**src/rtl/riscv_pkg.sv**
```systemverilog
// Shared RV32I definitions: opcode constants, control bundle layout and its
// all-zero bubble value.
package riscv_pkg;

  localparam logic [6:0] OP_R      = 7'b0110011;
  localparam logic [6:0] OP_IMM    = 7'b0010011;
  localparam logic [6:0] OP_LOAD   = 7'b0000011;
  localparam logic [6:0] OP_STORE  = 7'b0100011;
  localparam logic [6:0] OP_BRANCH = 7'b1100011;
  localparam logic [6:0] OP_LUI    = 7'b0110111;
  localparam logic [6:0] OP_AUIPC  = 7'b0010111;
  localparam logic [6:0] OP_JAL    = 7'b1101111;
  localparam logic [6:0] OP_JALR   = 7'b1100111;

  localparam int REG_ADDR_W = 5;
  localparam int MEMTOREG_W = 2;
  localparam int BRANCH_W   = 2;
  localparam int UIDETECT_W = 2;
  localparam int ALUOP_W    = 3;
  localparam int FUNCT3_W   = 3;

  typedef struct packed {
    logic                  regwrite;
    logic                  alusrc;
    logic                  memread;
    logic                  memwrite;
    logic [MEMTOREG_W-1:0] memtoreg;
    logic [BRANCH_W-1:0]   branch;
    logic [UIDETECT_W-1:0] uidetect;
    logic [ALUOP_W-1:0]    aluop;
  } ctrl_t;

  localparam ctrl_t CTRL_BUBBLE = '0;

endpackage

```
**src/rtl/hazard_detect.sv**
```systemverilog
// Load-use hazard detection between the instruction in EX and the one in ID.
// Purely combinational; the top decides what to do with lu.
module hazard_detect
  import riscv_pkg::*;
(
  input  logic                  id_valid,
  input  logic [6:0]            opcode,
  input  logic [REG_ADDR_W-1:0] rs1_addr,
  input  logic [REG_ADDR_W-1:0] rs2_addr,
  input  logic                  ex_valid,
  input  logic                  ex_memread,
  input  logic [REG_ADDR_W-1:0] ex_rd_addr,
  output logic                  lu
);

  logic uses_rs1;
  logic uses_rs2;

  // LUI/AUIPC/JAL carry immediate bits in the rs fields, so they never match.
  always_comb begin
    uses_rs1 = 1'b0;
    uses_rs2 = 1'b0;
    case (opcode)
      OP_R, OP_STORE, OP_BRANCH: begin
        uses_rs1 = 1'b1;
        uses_rs2 = 1'b1;
      end
      OP_IMM, OP_LOAD, OP_JALR: uses_rs1 = 1'b1;
      OP_LUI, OP_AUIPC, OP_JAL: uses_rs1 = 1'b0;
      default:                  uses_rs1 = 1'b0;
    endcase
  end

  assign lu = ex_valid && ex_memread && (ex_rd_addr != '0) && id_valid &&
              ((uses_rs1 && (rs1_addr == ex_rd_addr)) ||
               (uses_rs2 && (rs2_addr == ex_rd_addr)));

endmodule

```
**src/rtl/id_ex_stage.sv**
```systemverilog
// ID/EX pipeline register with load-use bubble insertion, flush and hold.
// Update priority per edge: reset > flush > hold > load-use > load.
module id_ex_stage
  import riscv_pkg::*;
#(
  parameter int XLEN   = 32,
  parameter int PERF_W = 16
) (
  input  logic                  i_clk,
  input  logic                  i_rst_n,
  input  logic                  i_id_valid,
  input  logic [6:0]            i_opcode,
  input  logic                  i_regwrite,
  input  logic                  i_alusrc,
  input  logic                  i_memread,
  input  logic                  i_memwrite,
  input  logic [MEMTOREG_W-1:0] i_memtoreg,
  input  logic [BRANCH_W-1:0]   i_branch,
  input  logic [UIDETECT_W-1:0] i_uidetect,
  input  logic [ALUOP_W-1:0]    i_aluop,
  input  logic [XLEN-1:0]       i_pc,
  input  logic [XLEN-1:0]       i_rs1_data,
  input  logic [XLEN-1:0]       i_rs2_data,
  input  logic [XLEN-1:0]       i_imm,
  input  logic [REG_ADDR_W-1:0] i_rs1_addr,
  input  logic [REG_ADDR_W-1:0] i_rs2_addr,
  input  logic [REG_ADDR_W-1:0] i_rd_addr,
  input  logic [FUNCT3_W-1:0]   i_funct3,
  input  logic                  i_funct7_5,
  input  logic                  i_flush,
  input  logic                  i_hold,
  output logic                  o_ex_valid,
  output logic                  o_ex_regwrite,
  output logic                  o_ex_alusrc,
  output logic                  o_ex_memread,
  output logic                  o_ex_memwrite,
  output logic [MEMTOREG_W-1:0] o_ex_memtoreg,
  output logic [BRANCH_W-1:0]   o_ex_branch,
  output logic [UIDETECT_W-1:0] o_ex_uidetect,
  output logic [ALUOP_W-1:0]    o_ex_aluop,
  output logic [XLEN-1:0]       o_ex_pc,
  output logic [XLEN-1:0]       o_ex_rs1_data,
  output logic [XLEN-1:0]       o_ex_rs2_data,
  output logic [XLEN-1:0]       o_ex_imm,
  output logic [REG_ADDR_W-1:0] o_ex_rs1_addr,
  output logic [REG_ADDR_W-1:0] o_ex_rs2_addr,
  output logic [REG_ADDR_W-1:0] o_ex_rd_addr,
  output logic [FUNCT3_W-1:0]   o_ex_funct3,
  output logic                  o_ex_funct7_5,
  output logic                  o_stall_if,
  output logic [PERF_W-1:0]     o_bubble_cnt
);

  ctrl_t id_ctrl;
  ctrl_t ex_ctrl;
  logic  lu;
  logic  take_bubble;
  logic  take_instr;
  logic  count_bubble;

  assign id_ctrl = '{regwrite: i_regwrite, alusrc: i_alusrc, memread: i_memread,
                     memwrite: i_memwrite, memtoreg: i_memtoreg, branch: i_branch,
                     uidetect: i_uidetect, aluop: i_aluop};

  hazard_detect u_hazard_detect (
    .id_valid   (i_id_valid),
    .opcode     (i_opcode),
    .rs1_addr   (i_rs1_addr),
    .rs2_addr   (i_rs2_addr),
    .ex_valid   (o_ex_valid),
    .ex_memread (ex_ctrl.memread),
    .ex_rd_addr (o_ex_rd_addr),
    .lu         (lu)
  );

  // An invalid ID slot is captured as a bubble so stale fields never reach EX.
  assign take_bubble  = i_flush | (~i_hold & (lu | ~i_id_valid));
  assign take_instr   = ~i_flush & ~i_hold & ~lu & i_id_valid;
  assign count_bubble = ~i_flush & ~i_hold & lu;
  assign o_stall_if   = (i_hold | lu) & ~i_flush;

  always_ff @(posedge i_clk) begin
    if (!i_rst_n || take_bubble) begin
      o_ex_valid    <= 1'b0;
      ex_ctrl       <= CTRL_BUBBLE;
      o_ex_pc       <= '0;
      o_ex_rs1_data <= '0;
      o_ex_rs2_data <= '0;
      o_ex_imm      <= '0;
      o_ex_rs1_addr <= '0;
      o_ex_rs2_addr <= '0;
      o_ex_rd_addr  <= '0;
      o_ex_funct3   <= '0;
      o_ex_funct7_5 <= 1'b0;
    end else if (take_instr) begin
      o_ex_valid    <= 1'b1;
      ex_ctrl       <= id_ctrl;
      o_ex_pc       <= i_pc;
      o_ex_rs1_data <= i_rs1_data;
      o_ex_rs2_data <= i_rs2_data;
      o_ex_imm      <= i_imm;
      o_ex_rs1_addr <= i_rs1_addr;
      o_ex_rs2_addr <= i_rs2_addr;
      o_ex_rd_addr  <= i_rd_addr;
      o_ex_funct3   <= i_funct3;
      o_ex_funct7_5 <= i_funct7_5;
    end
  end

  // Performance counter sticks at all-ones instead of wrapping.
  always_ff @(posedge i_clk) begin
    if (!i_rst_n) begin
      o_bubble_cnt <= '0;
    end else if (count_bubble && (o_bubble_cnt != '1)) begin
      o_bubble_cnt <= o_bubble_cnt + PERF_W'(1);
    end
  end

  assign o_ex_regwrite = ex_ctrl.regwrite;
  assign o_ex_alusrc   = ex_ctrl.alusrc;
  assign o_ex_memread  = ex_ctrl.memread;
  assign o_ex_memwrite = ex_ctrl.memwrite;
  assign o_ex_memtoreg = ex_ctrl.memtoreg;
  assign o_ex_branch   = ex_ctrl.branch;
  assign o_ex_uidetect = ex_ctrl.uidetect;
  assign o_ex_aluop    = ex_ctrl.aluop;

endmodule

```
**config.mk**
```make
export PLATFORM = asap7
export DESIGN_NAME = id_ex_stage
export DESIGN_NICKNAME = d
export VERILOG_FILES = /design/src/rtl/riscv_pkg.sv /design/src/rtl/hazard_detect.sv /design/src/rtl/id_ex_stage.sv
export SDC_FILE = /design/constraint.sdc
export NUM_CORES = 1
export LEC_CHECK = 0
export ABC_AREA = 0
export BUFFER_PORTS_ARGS = -buffer_cell BUFx2_ASAP7_75t_R
export CAP_MARGIN = 20
export CORE_ASPECT_RATIO = 0.6
export CORE_UTILIZATION = 46
export CORNER = WC
export DETAILED_ROUTE_END_ITERATION = 7
export PLACE_DENSITY_LB_ADDON = 0.2
export SLEW_MARGIN = 10
export SYNTH_ARGS = -nofsm -noshare
export SYNTH_HDL_FRONTEND = slang
export SYNTH_SLANG_ARGS = --single-unit
```
**constraint.sdc**
```tcl
# times in ps, capacitances in fF
create_clock -name i_clk -period 520 [get_ports i_clk]
set_input_delay 130 -clock i_clk [delete_from_list [all_inputs] [get_ports i_clk]]
set_output_delay 130 -clock i_clk [all_outputs]
set_load 0.5 [all_outputs]
```
Word-level counts from Yosys, hierarchy flattened
Cells that the tools add are included.

Word-level logic and storage cells: 57. Input port bits: 172. Output and inout bits: 178. RAM bits: 0. Register bits: 177. Latch bits: 0. Memories: 0. ROM bits: 0.

$lt $le $gt $ge: 0. $add $sub $neg: 1. Equality and inequality tests: 9. $mul: 0. Muxes and demuxes: 2. Shifts and indexed selects: 0. Divide/modulo/power cells: 0. Reductions and logical operators: 13. Bitwise gates (word level): 13.

Operators by type and width (count): adder 16 x 1 -> 16 bit, second input constant (1); inequality test 16 bit, second input constant (1); == test 7 x 6 -> 1 bit, second input constant (2); == test 7 bit, second input constant (2); == test 5 bit (2); == test 7 x 2 -> 1 bit, second input constant (1); == test 7 x 5 -> 1 bit, second input constant (1); logical AND 1 bit (7); AND 1 bit (6); OR reduction 6 bit (1); nonzero test 5 bit (1); inverter 1 bit (4); bitwise OR 1 bit (3); OR reduction 3 bit (1); logical OR 1 bit (2); two-way mux 1 bit (2); logical NOT 1 bit (1).

Longest topological paths before layout
Gate-level depths: netlist (run 1).

Word-level depth: 10. Depth in mapped cells: 9. Gate-level depth less buffers: 6.

Cells and area by module
A second synthesis (run 1) with hierarchy kept.

Cell total of the unflattened synthesis: 980. Area, all modules: 118.011 µm².

Modules (own cells, without submodules): id_ex_stage (times used 1, area an instance 115.080 µm², cells each 957); hazard_detect (times used 1, area an instance 2.931 µm², cells each 23).

Worst setup path before layout (run 1)
OpenSTA, ideal clock, no wires.

Kind: input to register. Start point: input i_rs1_addr[3]. End point: register ex_ctrl (netlist bit o_ex_aluop[0]). Data arrival time: 498.5 ps. Library setup time: 28.3 ps. Stages on the path: 9. Path slack: -6.8 ps. Data required time: 491.7 ps. Cell sequence: XNOR2x2 > OR4x1 > OA22x2 > OA21x2 > BUFx3 > BUFx4f > BUFx3 > NOR2x1 > OA21x2.

Cells in the longest elaborated chain, start to end: 8.

Ends and longest elaborated chain: start, declared (line id_ex_stage.sv:25) `input logic [REG_ADDR_W-1:0] i_rs1_addr,`; == test 5 bit (*) (line hazard_detect.sv:35) `((uses_rs1 && (rs1_addr == ex_rd_addr)) ||`; logical AND 1 bit (*) (line hazard_detect.sv:35); logical OR 1 bit (*) (line hazard_detect.sv:35); logical AND 1 bit (*) (line hazard_detect.sv:34) `assign lu = ex_valid && ex_memread && (ex_rd_addr != '0) && id_valid &&`; bitwise OR 1 bit (line id_ex_stage.sv:77) `assign take_bubble = i_flush | (~i_hold & (lu | ~i_id_valid));`; AND 1 bit (line id_ex_stage.sv:77); bitwise OR 1 bit (line id_ex_stage.sv:77); logical OR 1 bit (line id_ex_stage.sv:83) `if (!i_rst_n || take_bubble) begin`; end signal, assigned (line id_ex_stage.sv:97) `ex_ctrl <= id_ctrl;`; end, declared (line id_ex_stage.sv:55) `ctrl_t ex_ctrl;`.

Every way passes the cells marked *; elsewhere a longest branch is shown, timed or not. A chain may end at the register's enable or synchronous reset.

Worst setup path in the final report (run 1)
Start point: register o_ex_rd_addr[4]. End point: register o_ex_pc[6].

Cells in the longest elaborated chain, start to end: 8.

Ends and longest elaborated chain: start, declared (line id_ex_stage.sv:47) `output logic [REG_ADDR_W-1:0] o_ex_rd_addr,`; start signal, assigned (line id_ex_stage.sv:104) `o_ex_rd_addr <= i_rd_addr;`; == test 5 bit, or another cell as far along (line hazard_detect.sv:35); logical AND 1 bit, on equally long branches (line hazard_detect.sv:35, hazard_detect.sv:34, hazard_detect.sv:36); logical OR 1 bit / logical AND 1 bit (equally long branches) (line hazard_detect.sv:35, hazard_detect.sv:34); logical AND 1 bit (*) (line hazard_detect.sv:34); bitwise OR 1 bit (line id_ex_stage.sv:77); AND 1 bit (line id_ex_stage.sv:77); bitwise OR 1 bit (line id_ex_stage.sv:77); logical OR 1 bit (line id_ex_stage.sv:83); end signal, assigned (line id_ex_stage.sv:98) `o_ex_pc <= i_pc;`; end, declared (line id_ex_stage.sv:41) `output logic [XLEN-1:0] o_ex_pc,`.

Marked as above.

==> Flow_metrics.wiki, run 1 <==
{| class="wikitable"
! Metric !! Value
|-
| Status || complete, but fails checks
|-
| Violated checks || negative setup slack
|-
| Startpoint type of the worst setup path || register
|-
| Clock period minus worst slack || approximately 620 ps
|-
| Largest fanout on the critical path || 4
|-
| #FFs+latches synth || roughly 180
|-
| Leakage component of the power || 2730 nW
|-
| Pwr Total || between 0.7 and 0.8 mW
|-
| Number of sinks handled by clock tree synthesis || ~180
|-
| Nature of the critical path endpoint || register
|-
| Setup Crit Path Kind || reg -> reg
|-
| Die extent in x || ~23 um
|-
| HPWL after DPL || between 2 and 2.5 mm
|-
| Placeable core region || about 260 um2
|-
| Number of standard-cell rows in the floorplan || 46
|-
| Crit path max-delay family || buffers and inverters
|-
| Ordered list of cells on the worst path || BUFx6f -> XNOR2x2 -> OR4x1 -> BUFx2 -> BUFx2 -> BUFx3 -> OR3x1 -> AO21x2 -> AO32x2 -> BUFx6f -> BUFx12f -> BUFx2 -> OA21x2
|-
| Layout net count || between 1500 and 2000
|-
| Final clock period utilization by the worst path || 120%
|-
| Yosys synthesis warning count || 1
|-
| Cell with the largest stage delay on the worst path || DFFHQNx1
|-
| Top library cells by usage in the layout, fill and taps aside || 380 x BUFx2, 182 x INVx1, 177 x DFFHQNx1
|-
| Iteration-0 DRC count of the detailed router || 212
|-
| Vias per std cell || about 6.2
|-
| Top area cells in the synthesized netlist || DFFHQNx1 43%, OA21x2 14%, NOR2x1 12%, AND2x2 12%, INVx1 6.6%
|-
| Total global routing track utilization || 10.5%
|-
| Cell type with the highest aggregate area in the netlist || DFFHQNx1
|-
| Antenna diode instance count || 0
|-
| Worst Tran Pin Value || about 100 ps
|-
| Total DRC errors in the routed layout || 0
|-
| Post-placement cell count || ~1400
|-
| Max Cap Viol || 0
|-
| Per-instance average area after synthesis || 0.121 um2
|-
| Number of nets with antenna violations after detailed routing || 0
|-
| Commonest non-fill, non-tap cell in the layout || BUFx2
|-
| Initial standard-cell utilization of the core || a little under half
|-
| Clock tree from TritonCTS || built
|-
| Critical path's largest stage delay || between 80 and 90 ps
|-
| Final count of hold timing violations || 0
|-
| Worst IR Drop VDD || 0.00270 V
|-
| Share of cells above drive strength 1 || between 50% and 60%
|-
| Number of buffer and inverter stages on the critical path || 7
|-
| Cell area power density || 4470 nW/um2
|-
| DIE AREA || approximately 330 um2
|-
| Worst max-slew margin expressed relative to the limit || a little over two thirds
|-
| Global-route congestion overflow total || 0
|-
| Clock buffers created by TritonCTS || 17
|-
| Maximum count of clock buffers along a single path || 2
|-
| Routed vias || a little over 9000
|-
| Hold buffer count at CTS || 0
|-
| Growth of design area from synthesis to finish || 33.2%
|-
| Total count of max-transition violations in the final report || 0
|-
| Final worst clock skew || around 8.5 ps
|-
| H-tree level count || 4
|-
| Clock Pin Slew Worst Setup and Hold Paths || 26 ps
|-
| Final WL || a little under 3 mm
|-
| FMAX || 1.60 GHz
|-
| Cells after synthesis || 998
|-
| Number of global-route vias before repair || a little under 9000
|-
| Netlist cell types || 27
|-
| Cell repeated most along the worst path || BUFx2
|-
| Maximum number of pins on one net before global-route repair || 26
|-
| First-pass GRT wire length || 4.42 mm
|-
| Final count of negative-setup-slack endpoints || between 150 and 200
|-
| Number of standard cells in the final layout excluding fillers || between 1000 and 1500
|-
| Classification of the worst-slack hold path || in -> reg
|-
| Number of port buffers || approximately 350
|-
| Seq/Total Area, Yosys || between 40% and 50%
|-
| I/O pin cnt || 350
|-
| Share of the core filled with cells || between 60% and 70%
|-
| Detailed-routing iteration count for the pre-antenna-repair pass || 3
|-
| Net count of the mapped netlist || around 1200
|-
| Clk Tree Root Cell || BUFx4
|-
| Post-route setup slack || -105 ps
|-
| Data arrival time of the critical path || approximately 740 ps
|-
| Total negative setup slack || -15274 ps
|-
| Post-synth design cell area || approximately 120 um2
|-
| Required time reported for the critical path endpoint || between 600 and 700 ps
|-
| Y dimension of the die || between 10 and 15 um
|-
| Wire length per cell after detailed routing || ~1.9 um
|-
| Post-route cell area || 161 um2
|-
| Fraction of post-synthesis cell area in the top cell type by area || around 43%
|-
| Clock Latency Late Sink || around 130 ps
|-
| Setup repair after global routing missed its margin || true
|-
| Placed Area || between 100 and 150 um2
|-
| Gpl congestion || around 0.57
|}
==> routing by layer <==
metal	track usage, %	vias up	wire, um
M1	-	3793	-
M2	24.7	4580	1170
M3	16.7	649	1110
M4	6.36	240	415
M5	4.05	2	190
M6	0	0	0
M7	0	-	0
==> cells by family after synthesis <==
group                  share of synthesized area, %
AO/OA/AOI/OAI                                  15.9
XOR/XNOR                                       1.46
buffers and inverters                          12.3
flip-flops                                     42.7
AND/OR/NAND/NOR                                27.7
==> per-stage QoR <==
stage	setup slack, ps	hold WS (ps)
5_1_grt	-122	51.5
3_5_place_dp	-49.8	85.1
3_3_place_gp	-45.8	84.5
4_1_cts	-109	58.9
2_1_floorplan	2.26	80.4
6_report	-105	64.7
==> flip-flops by register name, indices dropped and copies added (netlist names) <==
register,flops
o_ex_rs1_addr,5
o_ex_funct3,3
o_ex_branch,2
o_ex_funct7_5,1
o_ex_regwrite,1
o_ex_rs1_data,32
o_ex_rs2_data,32
o_ex_rd_addr,5
o_bubble_cnt,16
o_ex_aluop,3
o_ex_memtoreg,2
o_ex_rs2_addr,5
o_ex_alusrc,1
o_ex_memwrite,1
o_ex_memread,1
o_ex_imm,32
o_ex_valid,1
o_ex_uidetect,2
o_ex_pc,32
==> layout make-up <==
type	count	area [um2]
clock buffers	27	5.85
clock inverters	5	0.714
fillers	1377	98.5
inverters	182	7.96
multi-input cells	577	54.5
flip-flops and latches	177	51.6
well taps	92	2.68
repair buffers	436	37.7
==> path summary, 6_finish.rpt <==
check                                      start               end  slack [ps]  cells past startpoint
worst max-delay path             o_ex_rd_addr[4]        o_ex_pc[6]        -105                     13
worst max register to register   o_ex_rd_addr[4]        o_ex_pc[6]        -105                     13
worst min register to register  o_bubble_cnt[15]  o_bubble_cnt[15]          86                      1
worst min-delay path                    i_pc[12]       o_ex_pc[12]          65                      3
==> timing repair <==
| action | 4_1_cts | 5_1_grt |
|---|---|---|
| gates resized for setup | 33 | 19 |
| setup buffers | 16 | 11 |
| pin swaps | 18 | 7 |
| cloned | 6 | 1 |
| endpoints found under the setup margin | 74 | 173 |
==> power breakdown <==
| group | internal [mW] | total [mW] | switching [mW] |
|---|---|---|---|
| clock | 0.190 | 0.312 | 0.122 |
| combinational | 0.0474 | 0.0806 | 0.0310 |
| sequential | 0.324 | 0.327 | 0.00304 |
==> tightest hold or removal path, delay by kind of cell <==
kind	cells	cell delay, ps
AOI/OAI and AO/OA	1	34
buffers and inverters	1	23
and+or+nand+nor	1	28
==> cell usage after synthesis, drive strengths merged <==
cell type,count
OAI21,5
AND2,163
AOI21,2
AOI211,1
AO21,11
OR4,11
AND5,1
NOR3,1
BUF,62
OR3,9
AO32,1
NOR2,166
OA22,1
OR2,4
INV,182
OA211,4
OA21,162
OR5,1
DFFHQN,177
XNOR2,11
NAND2,10
AND3,13
Note: power is estimated with default switching activity, not from simulation.
==> inputs of run 2 (changes only) <==
Settings changed: REMOVE_ABC_BUFFERS set to 1.
==> run 2 against run 1 <==
Compared with the run above: the run still ends with negative setup slack unresolved; sequential power hardly changed; total power is 7.9% lower; sequential share of layout area shrank 1.1 points; largest cell class unchanged; combinational power is 8.9% higher; clock skew shrank 0.54 ps; wire length is 5.7% higher; critical path depth shrank 7; setup slack better by 2.0 ps; first-iteration DRC count shrank 37%.
==> Flow_metrics.wiki, run 2 (same netlist as run 1, synthesis figures left out) <==
{| class="wikitable"
! Metric !! Value
|-
| Launch point of the worst hold path || i_rst_n
|-
| Gpl congestion || 0.573 (+0.12%)
|-
| Required time reported for the critical path endpoint || 390 ps (-249 ps)
|-
| Number of sinks handled by clock tree synthesis || 177 (unchanged)
|-
| DIE AREA || 334 um2 (unchanged)
|-
| Share of cells above drive strength 1 || 58.4% (+0.38 points)
|-
| Clock buffers created by TritonCTS || 17 (unchanged)
|-
| Clock Latency Late Sink || 125 ps (-3 ps)
|-
| Post-route setup slack || -103 ps (+2.02 ps)
|-
| Setup Crit Path Kind || reg -> out
|-
| Startpoint type of the worst setup path || register
|-
| Violated checks || negative setup slack
|-
| Total negative setup slack || -5889 ps (+9385 ps)
|-
| Hold path cells || 2 (-1)
|-
| Cell with the largest stage delay on the worst path || DFFHQNx1
|-
| Worst max-slew margin expressed relative to the limit || 71.3% (+1.7 points)
|-
| Vias per std cell || 6.18 (-0.13%)
|-
| Cell area power density || 3970 nW/um2 (-11%)
|-
| Total DRC errors in the routed layout || 0 (unchanged)
|-
| Routed vias || 9332 (+0.73%)
|-
| Leakage component of the power || 3060 nW (+12%)
|-
| Commonest non-fill, non-tap cell in the layout || BUFx2
|-
| Max Cap Viol || 0 (unchanged)
|-
| Crit path max-delay family || flip-flops
|-
| Final clock period utilization by the worst path || 120% (-0.39 points)
|-
| Initial standard-cell utilization of the core || 46.6% (unchanged)
|-
| H-tree level count || 4 (unchanged)
|-
| Worst Tran Pin Value || 91.9 ps (-5.58 ps)
|-
| Final count of hold timing violations || 0 (unchanged)
|-
| Antenna diode instance count || 0 (unchanged)
|-
| Setup repair after global routing missed its margin || true
|-
| Status || complete, but fails checks
|-
| Number of buffer and inverter stages on the critical path || 1 (-6)
|-
| R2R depth || 11 (-2)
|-
| Wire length per cell after detailed routing || 2.02 um (+4.8%)
|-
| Total count of max-transition violations in the final report || 0 (unchanged)
|-
| Clock period minus worst slack || 623 ps (-2.02 ps)
|-
| Maximum number of pins on one net before global-route repair || 44 (+69%)
|-
| Worst setup slack before clock tree synthesis || -41.1 ps (+8.77 ps)
|-
| HPWL after DPL || 2.20 mm (+0.18%)
|-
| Final worst clock skew || 7.96 ps (-0.539 ps)
|-
| Clk Tree Root Cell || BUFx4
|-
| Routed length on M3 || 1.20 mm (+7.9%)
|-
| Classification of the worst-slack hold path || in -> reg
|-
| Number of global-route vias before repair || 8846 (-0.21%)
|-
| Iteration-0 DRC count of the detailed router || 133 (-37%)
|-
| Nature of the critical path endpoint || output port
|-
| Growth of design area from synthesis to finish || 38.0%
|-
| Layout net count || 1578 (+0.96%)
|-
| Top library cells by usage in the layout, fill and taps aside || 368 x BUFx2, 182 x INVx1, 177 x DFFHQNx1
|-
| R2R Setup Slk || -49 ps (+55 ps)
|-
| Number of port buffers || 349 (unchanged)
|-
| M2 wire length || 1.20 mm (+2.9%)
|-
| First-pass GRT wire length || 4.47 mm (+1.0%)
|-
| Sink of the worst hold path || o_bubble_cnt[4]
|-
| Maximum count of clock buffers along a single path || 2 (unchanged)
|-
| Clock tree from TritonCTS || built
|-
| Start of the worst register-to-register path || o_ex_rd_addr[0]
|-
| Y dimension of the die || 14.6 um (unchanged)
|-
| Die extent in x || 22.9 um (unchanged)
|-
| FMAX || 1.61 GHz (+0.32%)
|-
| Critical path's largest stage delay || 105 ps (+16 ps)
|-
| Largest fanout on the critical path || 4 (unchanged)
|-
| Total global routing track utilization || 10.6% (+0.10 points)
|-
| Data arrival time of the critical path || 493 ps (-251 ps)
|-
| Final count of negative-setup-slack endpoints || 160 (-10%)
|-
| Hold buffer count at CTS || 0 (unchanged)
|-
| Final WL || 3.05 mm (+5.7%)
|-
| Worst IR Drop VDD || 0.00349 V (+29%)
|-
| Global-route congestion overflow total || 0 (unchanged)
|-
| I/O pin cnt || 350 (unchanged)
|-
| Number of nets with antenna violations after detailed routing || 0 (unchanged)
|-
| Placeable core region || 260 um2 (unchanged)
|-
| Worst flop-to-flop path endpoint || o_ex_rs2_data[28]
|-
| Number of standard-cell rows in the floorplan || 46 (unchanged)
|-
| Ordered list of cells on the worst path || XNOR2x2 -> OR4x1 -> OA22x2 -> NOR2x1 -> OA21x2 -> BUFx3
|-
| Detailed-routing iteration count for the pre-antenna-repair pass || 4 (+1)
|-
| Clock Pin Slew Worst Setup and Hold Paths || 25 ps (about the same)
|-
| M4 WL || 427 um (+2.9%)
|}
[run 2: changes by cell type in the layout (fill, tap and decap cells not counted), moves of 2 or more]
cell	before	now
BUFx12f	22	57
BUFx2	380	368
BUFx3	14	5
INVx3	1	6
BUFx24	3	0
BUFx10	21	19
BUFx4f	1	3
[run 2: layer usage]
| layer | track usage (%) | up-vias | share of wire, % |
|---|---|---|---|
| M1 | - | 3821 | - |
| M2 | 24.3 | 4617 | 39 |
| M3 | 17.1 | 667 | 39 |
| M4 | 6.30 | 227 | 14 |
| M5 | 4.80 | 0 | 7.2 |
| M6 | 0 | 0 | 0 |
| M7 | 0 | - | 0 |
[run 2: through the flow]
stage                     std cells  total power, mW  hold slack [ps]  instance area (um2)  util [%]
final                          1509            0.663             48.9                  167      64.3
after CTS                      1485            0.657             44.5                  160      61.8
after detailed placement       1428            0.405             87.8                  148      56.9
after floorplan                 936            0.379             80.4                  114         -
after global placement         1428            0.405             86.0                  148      56.9
after global routing           1509            0.680             40.8                  167      64.3
[run 2: layout make-up]
class	instances	area [um2]
clock buffer	22	4.08
clock inverter	8	0.642
fill	1373	92.7
inverter	182	7.96
multi-input combinational	577	54.5
sequential	177	51.6
tap	92	2.68
timing repair buffer	451	45.4
[run 2: power by group]
group	total (mW)	internal, mW	switching (mW)
registers	0.328	0.324	0.00310
clock network	0.248	0.131	0.117
logic	0.0878	0.0527	0.0327
[run 2: timing repair]
action / CTS / global route
setup buffers: 8 / 11
resized for setup: 94 / 67
gates cloned: 19 / 14
setup endpoints to repair: 64 / 162
pin swaps: 8 / 6
[run 2: how the worst max path moves through the flow]
stage / start / end / slack [ps] / cells after the start
floorplan: i_rs2_addr[0] / o_ex_aluop[0] / -765 / 6
global route: o_ex_rd_addr[0] / o_stall_if / -123 / 6
CTS: o_ex_rd_addr[3] / o_stall_if / -106 / 6
detailed placement: i_rs1_addr[3] / o_ex_rs2_data[9] / -41 / 8
global placement: i_rs1_addr[3] / o_ex_imm[3] / -37 / 8
finish: o_ex_rd_addr[0] / o_stall_if / -103 / 6
==> inputs of run 3 (changes only) <==
Settings changed: SETUP_SLACK_MARGIN set to 10.0.
==> run 3 against run 2 <==
Compared with the run above: wire length increased by 1.4%; the run still ends with negative setup slack unresolved; highest routed layer unchanged; sequential share of layout area hardly changed; critical path type unchanged; critical path depth unchanged; largest cell class unchanged; cell area up 0.16%.
==> Flow_metrics.wiki, run 3 (same netlist as run 1, synthesis figures left out) <==
{| class="wikitable"
! Metric !! Value
|-
| Data arrival time of the critical path || 493 ps (about the same)
|-
| Violated checks || negative setup slack
|-
| Die extent in x || 22.9 um (unchanged)
|-
| Wire length per cell after detailed routing || 2.05 um (+1.4%)
|-
| Worst setup slack before clock tree synthesis || -41.1 ps (unchanged)
|-
| Worst hold-check slack || 48.5 ps (-0.411 ps)
|-
| Clock Latency Late Sink || 126 ps (about the same)
|-
| Iteration-0 DRC count of the detailed router || 119 (-11%)
|-
| Clock period minus worst slack || 623 ps (+0.175 ps)
|-
| Worst Tran Pin Value || 92.3 ps (+0.330 ps)
|-
| Final clock period utilization by the worst path || 120% (about the same)
|-
| Number of standard cells in the final layout excluding fillers || 1509 (unchanged)
|-
| Setup repair after global routing missed its margin || true
|-
| Maximum count of clock buffers along a single path || 2 (unchanged)
|-
| Detailed-routing iteration count for the pre-antenna-repair pass || 4 (unchanged)
|-
| Worst setup path end || o_stall_if
|-
| Number of port buffers || 349 (unchanged)
|-
| Setup Crit Path Kind || reg -> out
|-
| Largest fanout on the critical path || 4 (unchanged)
|-
| Final count of negative-setup-slack endpoints || 160 (unchanged)
|-
| Share of cells above drive strength 1 || 58.5% (+0.071 points)
|-
| Layout net count || 1578 (unchanged)
|-
| Routed vias || 9257 (-0.80%)
|-
| Top library cells by usage in the layout, fill and taps aside || 368 x BUFx2, 182 x INVx1, 177 x DFFHQNx1
|-
| Commonest non-fill, non-tap cell in the layout || BUFx2
|-
| DIE AREA || 334 um2 (unchanged)
|-
| R2R Setup Slk || -45 ps (+4 ps)
|-
| Post-placement cell count || 1428 (unchanged)
|-
| Growth of design area from synthesis to finish || 38.2%
|-
| HPWL after DPL || 2.20 mm (unchanged)
|-
| Filler Cells Inserted || 1372 (-0.073%)
|-
| Required time reported for the critical path endpoint || 390 ps (about the same)
|-
| First-pass GRT wire length || 4.67 mm (+4.5%)
|-
| Antenna diode instance count || 0 (unchanged)
|-
| Ordered list of cells on the worst path || XNOR2x2 -> OR4x1 -> OA22x2 -> NOR2x1 -> OA21x2 -> BUFx3
|-
| Number of stages on the worst setup path || 6 (unchanged)
|-
| Startpoint of the worst setup timing path || o_ex_rd_addr[0]
|-
| Classification of the worst-slack hold path || in -> reg
|-
| Clock Pin Slew Worst Setup and Hold Paths || 25 ps (about the same)
|-
| Cell area power density || 3980 nW/um2 (about the same)
|-
| Max Cap Viol || 0 (unchanged)
|-
| Nature of the critical path endpoint || output port
|-
| Total global routing track utilization || 11.1% (+0.56 points)
|-
| Global-route congestion overflow total || 0 (unchanged)
|-
| Number of nets with antenna violations after detailed routing || 0 (unchanged)
|-
| Total count of max-transition violations in the final report || 0 (unchanged)
|-
| FMAX || 1.61 GHz (about the same)
|-
| Number of sinks handled by clock tree synthesis || 177 (unchanged)
|-
| Total negative setup slack || -5828 ps (+60.9 ps)
|-
| Clk Tree Root Cell || BUFx4
|-
| Placeable core region || 260 um2 (unchanged)
|-
| Gpl congestion || 0.573 (unchanged)
|-
| Number of global-route vias before repair || 9045 (+2.2%)
|-
| Final count of hold timing violations || 0 (unchanged)
|-
| Maximum number of pins on one net before global-route repair || 44 (unchanged)
|-
| Cell with the largest stage delay on the worst path || DFFHQNx1
|-
| Vias per std cell || 6.13 (-0.80%)
|-
| Clock tree from TritonCTS || built
|-
| Start of the worst register-to-register path || o_ex_rd_addr[0]
|-
| Initial standard-cell utilization of the core || 46.6% (unchanged)
|-
| Final WL || 3.09 mm (+1.4%)
|-
| Worst max-slew margin expressed relative to the limit || 71.2% (-0.10 points)
|-
| Total DRC errors in the routed layout || 0 (unchanged)
|-
| Final worst clock skew || 8.09 ps (+0.128 ps)
|-
| Number of standard-cell rows in the floorplan || 46 (unchanged)
|-
| R2R depth || 10 (-1)
|-
| Leakage component of the power || 3060 nW (+0.21%)
|-
| Y dimension of the die || 14.6 um (unchanged)
|-
| Startpoint type of the worst setup path || register
|-
| Worst flop-to-flop path endpoint || o_ex_pc[19]
|-
| Post-route setup slack || -103 ps (-0.175 ps)
|-
| Share of the core filled with cells || 64.4% (+0.10 points)
|-
| Crit path max-delay family || flip-flops
|-
| Clock buffers created by TritonCTS || 17 (unchanged)
|-
| Status || complete, but fails checks
|-
| Worst IR Drop VDD || 0.00310 V (-11%)
|-
| Launch point of the worst hold path || i_rst_n
|-
| Number of buffer and inverter stages on the critical path || 1 (unchanged)
|-
| Critical path's largest stage delay || 105 ps (about the same)
|-
| H-tree level count || 4 (unchanged)
|-
| I/O pin cnt || 350 (unchanged)
|}
-- run 3: cell types whose count changed in the layout (fill, tap and decap cells not counted) --
cell     delta
BUFx6f      -7
BUFx12f     +4
BUFx4f      +3
AND2x2      +1
AND2x4      -1
BUFx10      -1
BUFx3       +1
NOR2x1      -1
NOR2x2      +1
-- run 3: power breakdown --
group | total, mW | internal (mW) | switching, mW
sequential | 0.328 | 0.324 | 0.00312
combinational | 0.0887 | 0.0533 | 0.0329
clock | 0.248 | 0.131 | 0.117
total | 0.664 | 0.508 | 0.153
-- run 3: timing repair --
action                                 CTS  global route
hold buffers                             0             0
setup buffers                           12             5
pin swaps                                8             7
endpoints found under the hold margin    0             0
setup endpoints to repair              156           164
gates cloned                            35             1
resized for setup                      157            15
-- run 3: routing by layer --
metal,global-route usage [%],wire [um],vias up
M3,18.2,1210,651
M6,0,0,0
M4,6.32,440,229
M2,25.7,1220,4556
M7,0,0,-
M5,4.89,224,0
M1,-,-,3821
-- run 3: worst min path at each step --
| stage | end | slack, ps | cells after the start |
|---|---|---|---|
| detailed placement | o_bubble_cnt[15] | 88 | 1 |
| global placement | o_bubble_cnt[15] | 86 | 1 |
| finish | o_bubble_cnt[4] | 48 | 2 |
| global route | o_bubble_cnt[4] | 41 | 2 |
| floorplan | o_bubble_cnt[15] | 80 | 1 |
| CTS | o_bubble_cnt[7] | 45 | 2 |
-- run 3: per-stage QoR --
step | area, um2 | power, mW
6_report | 167 | 0.664
5_1_grt | 167 | 0.682
4_1_cts | 166 | 0.665
3_5_place_dp | 148 | 0.405
3_3_place_gp | 148 | 0.405
2_1_floorplan | 114 | 0.379
-- run 3: layout make-up --
cell class                 instances  area, um2  share of cell area [%]
clock inverter                     8      0.642                   0.384
clock buffer                      22       4.08                    2.44
sequential                       177       51.6                    30.9
multi-input combinational        577       54.5                    32.6
timing repair buffer             451       45.7                    27.3
tap                               92       2.68                    1.61
inverter                         182       7.96                    4.76
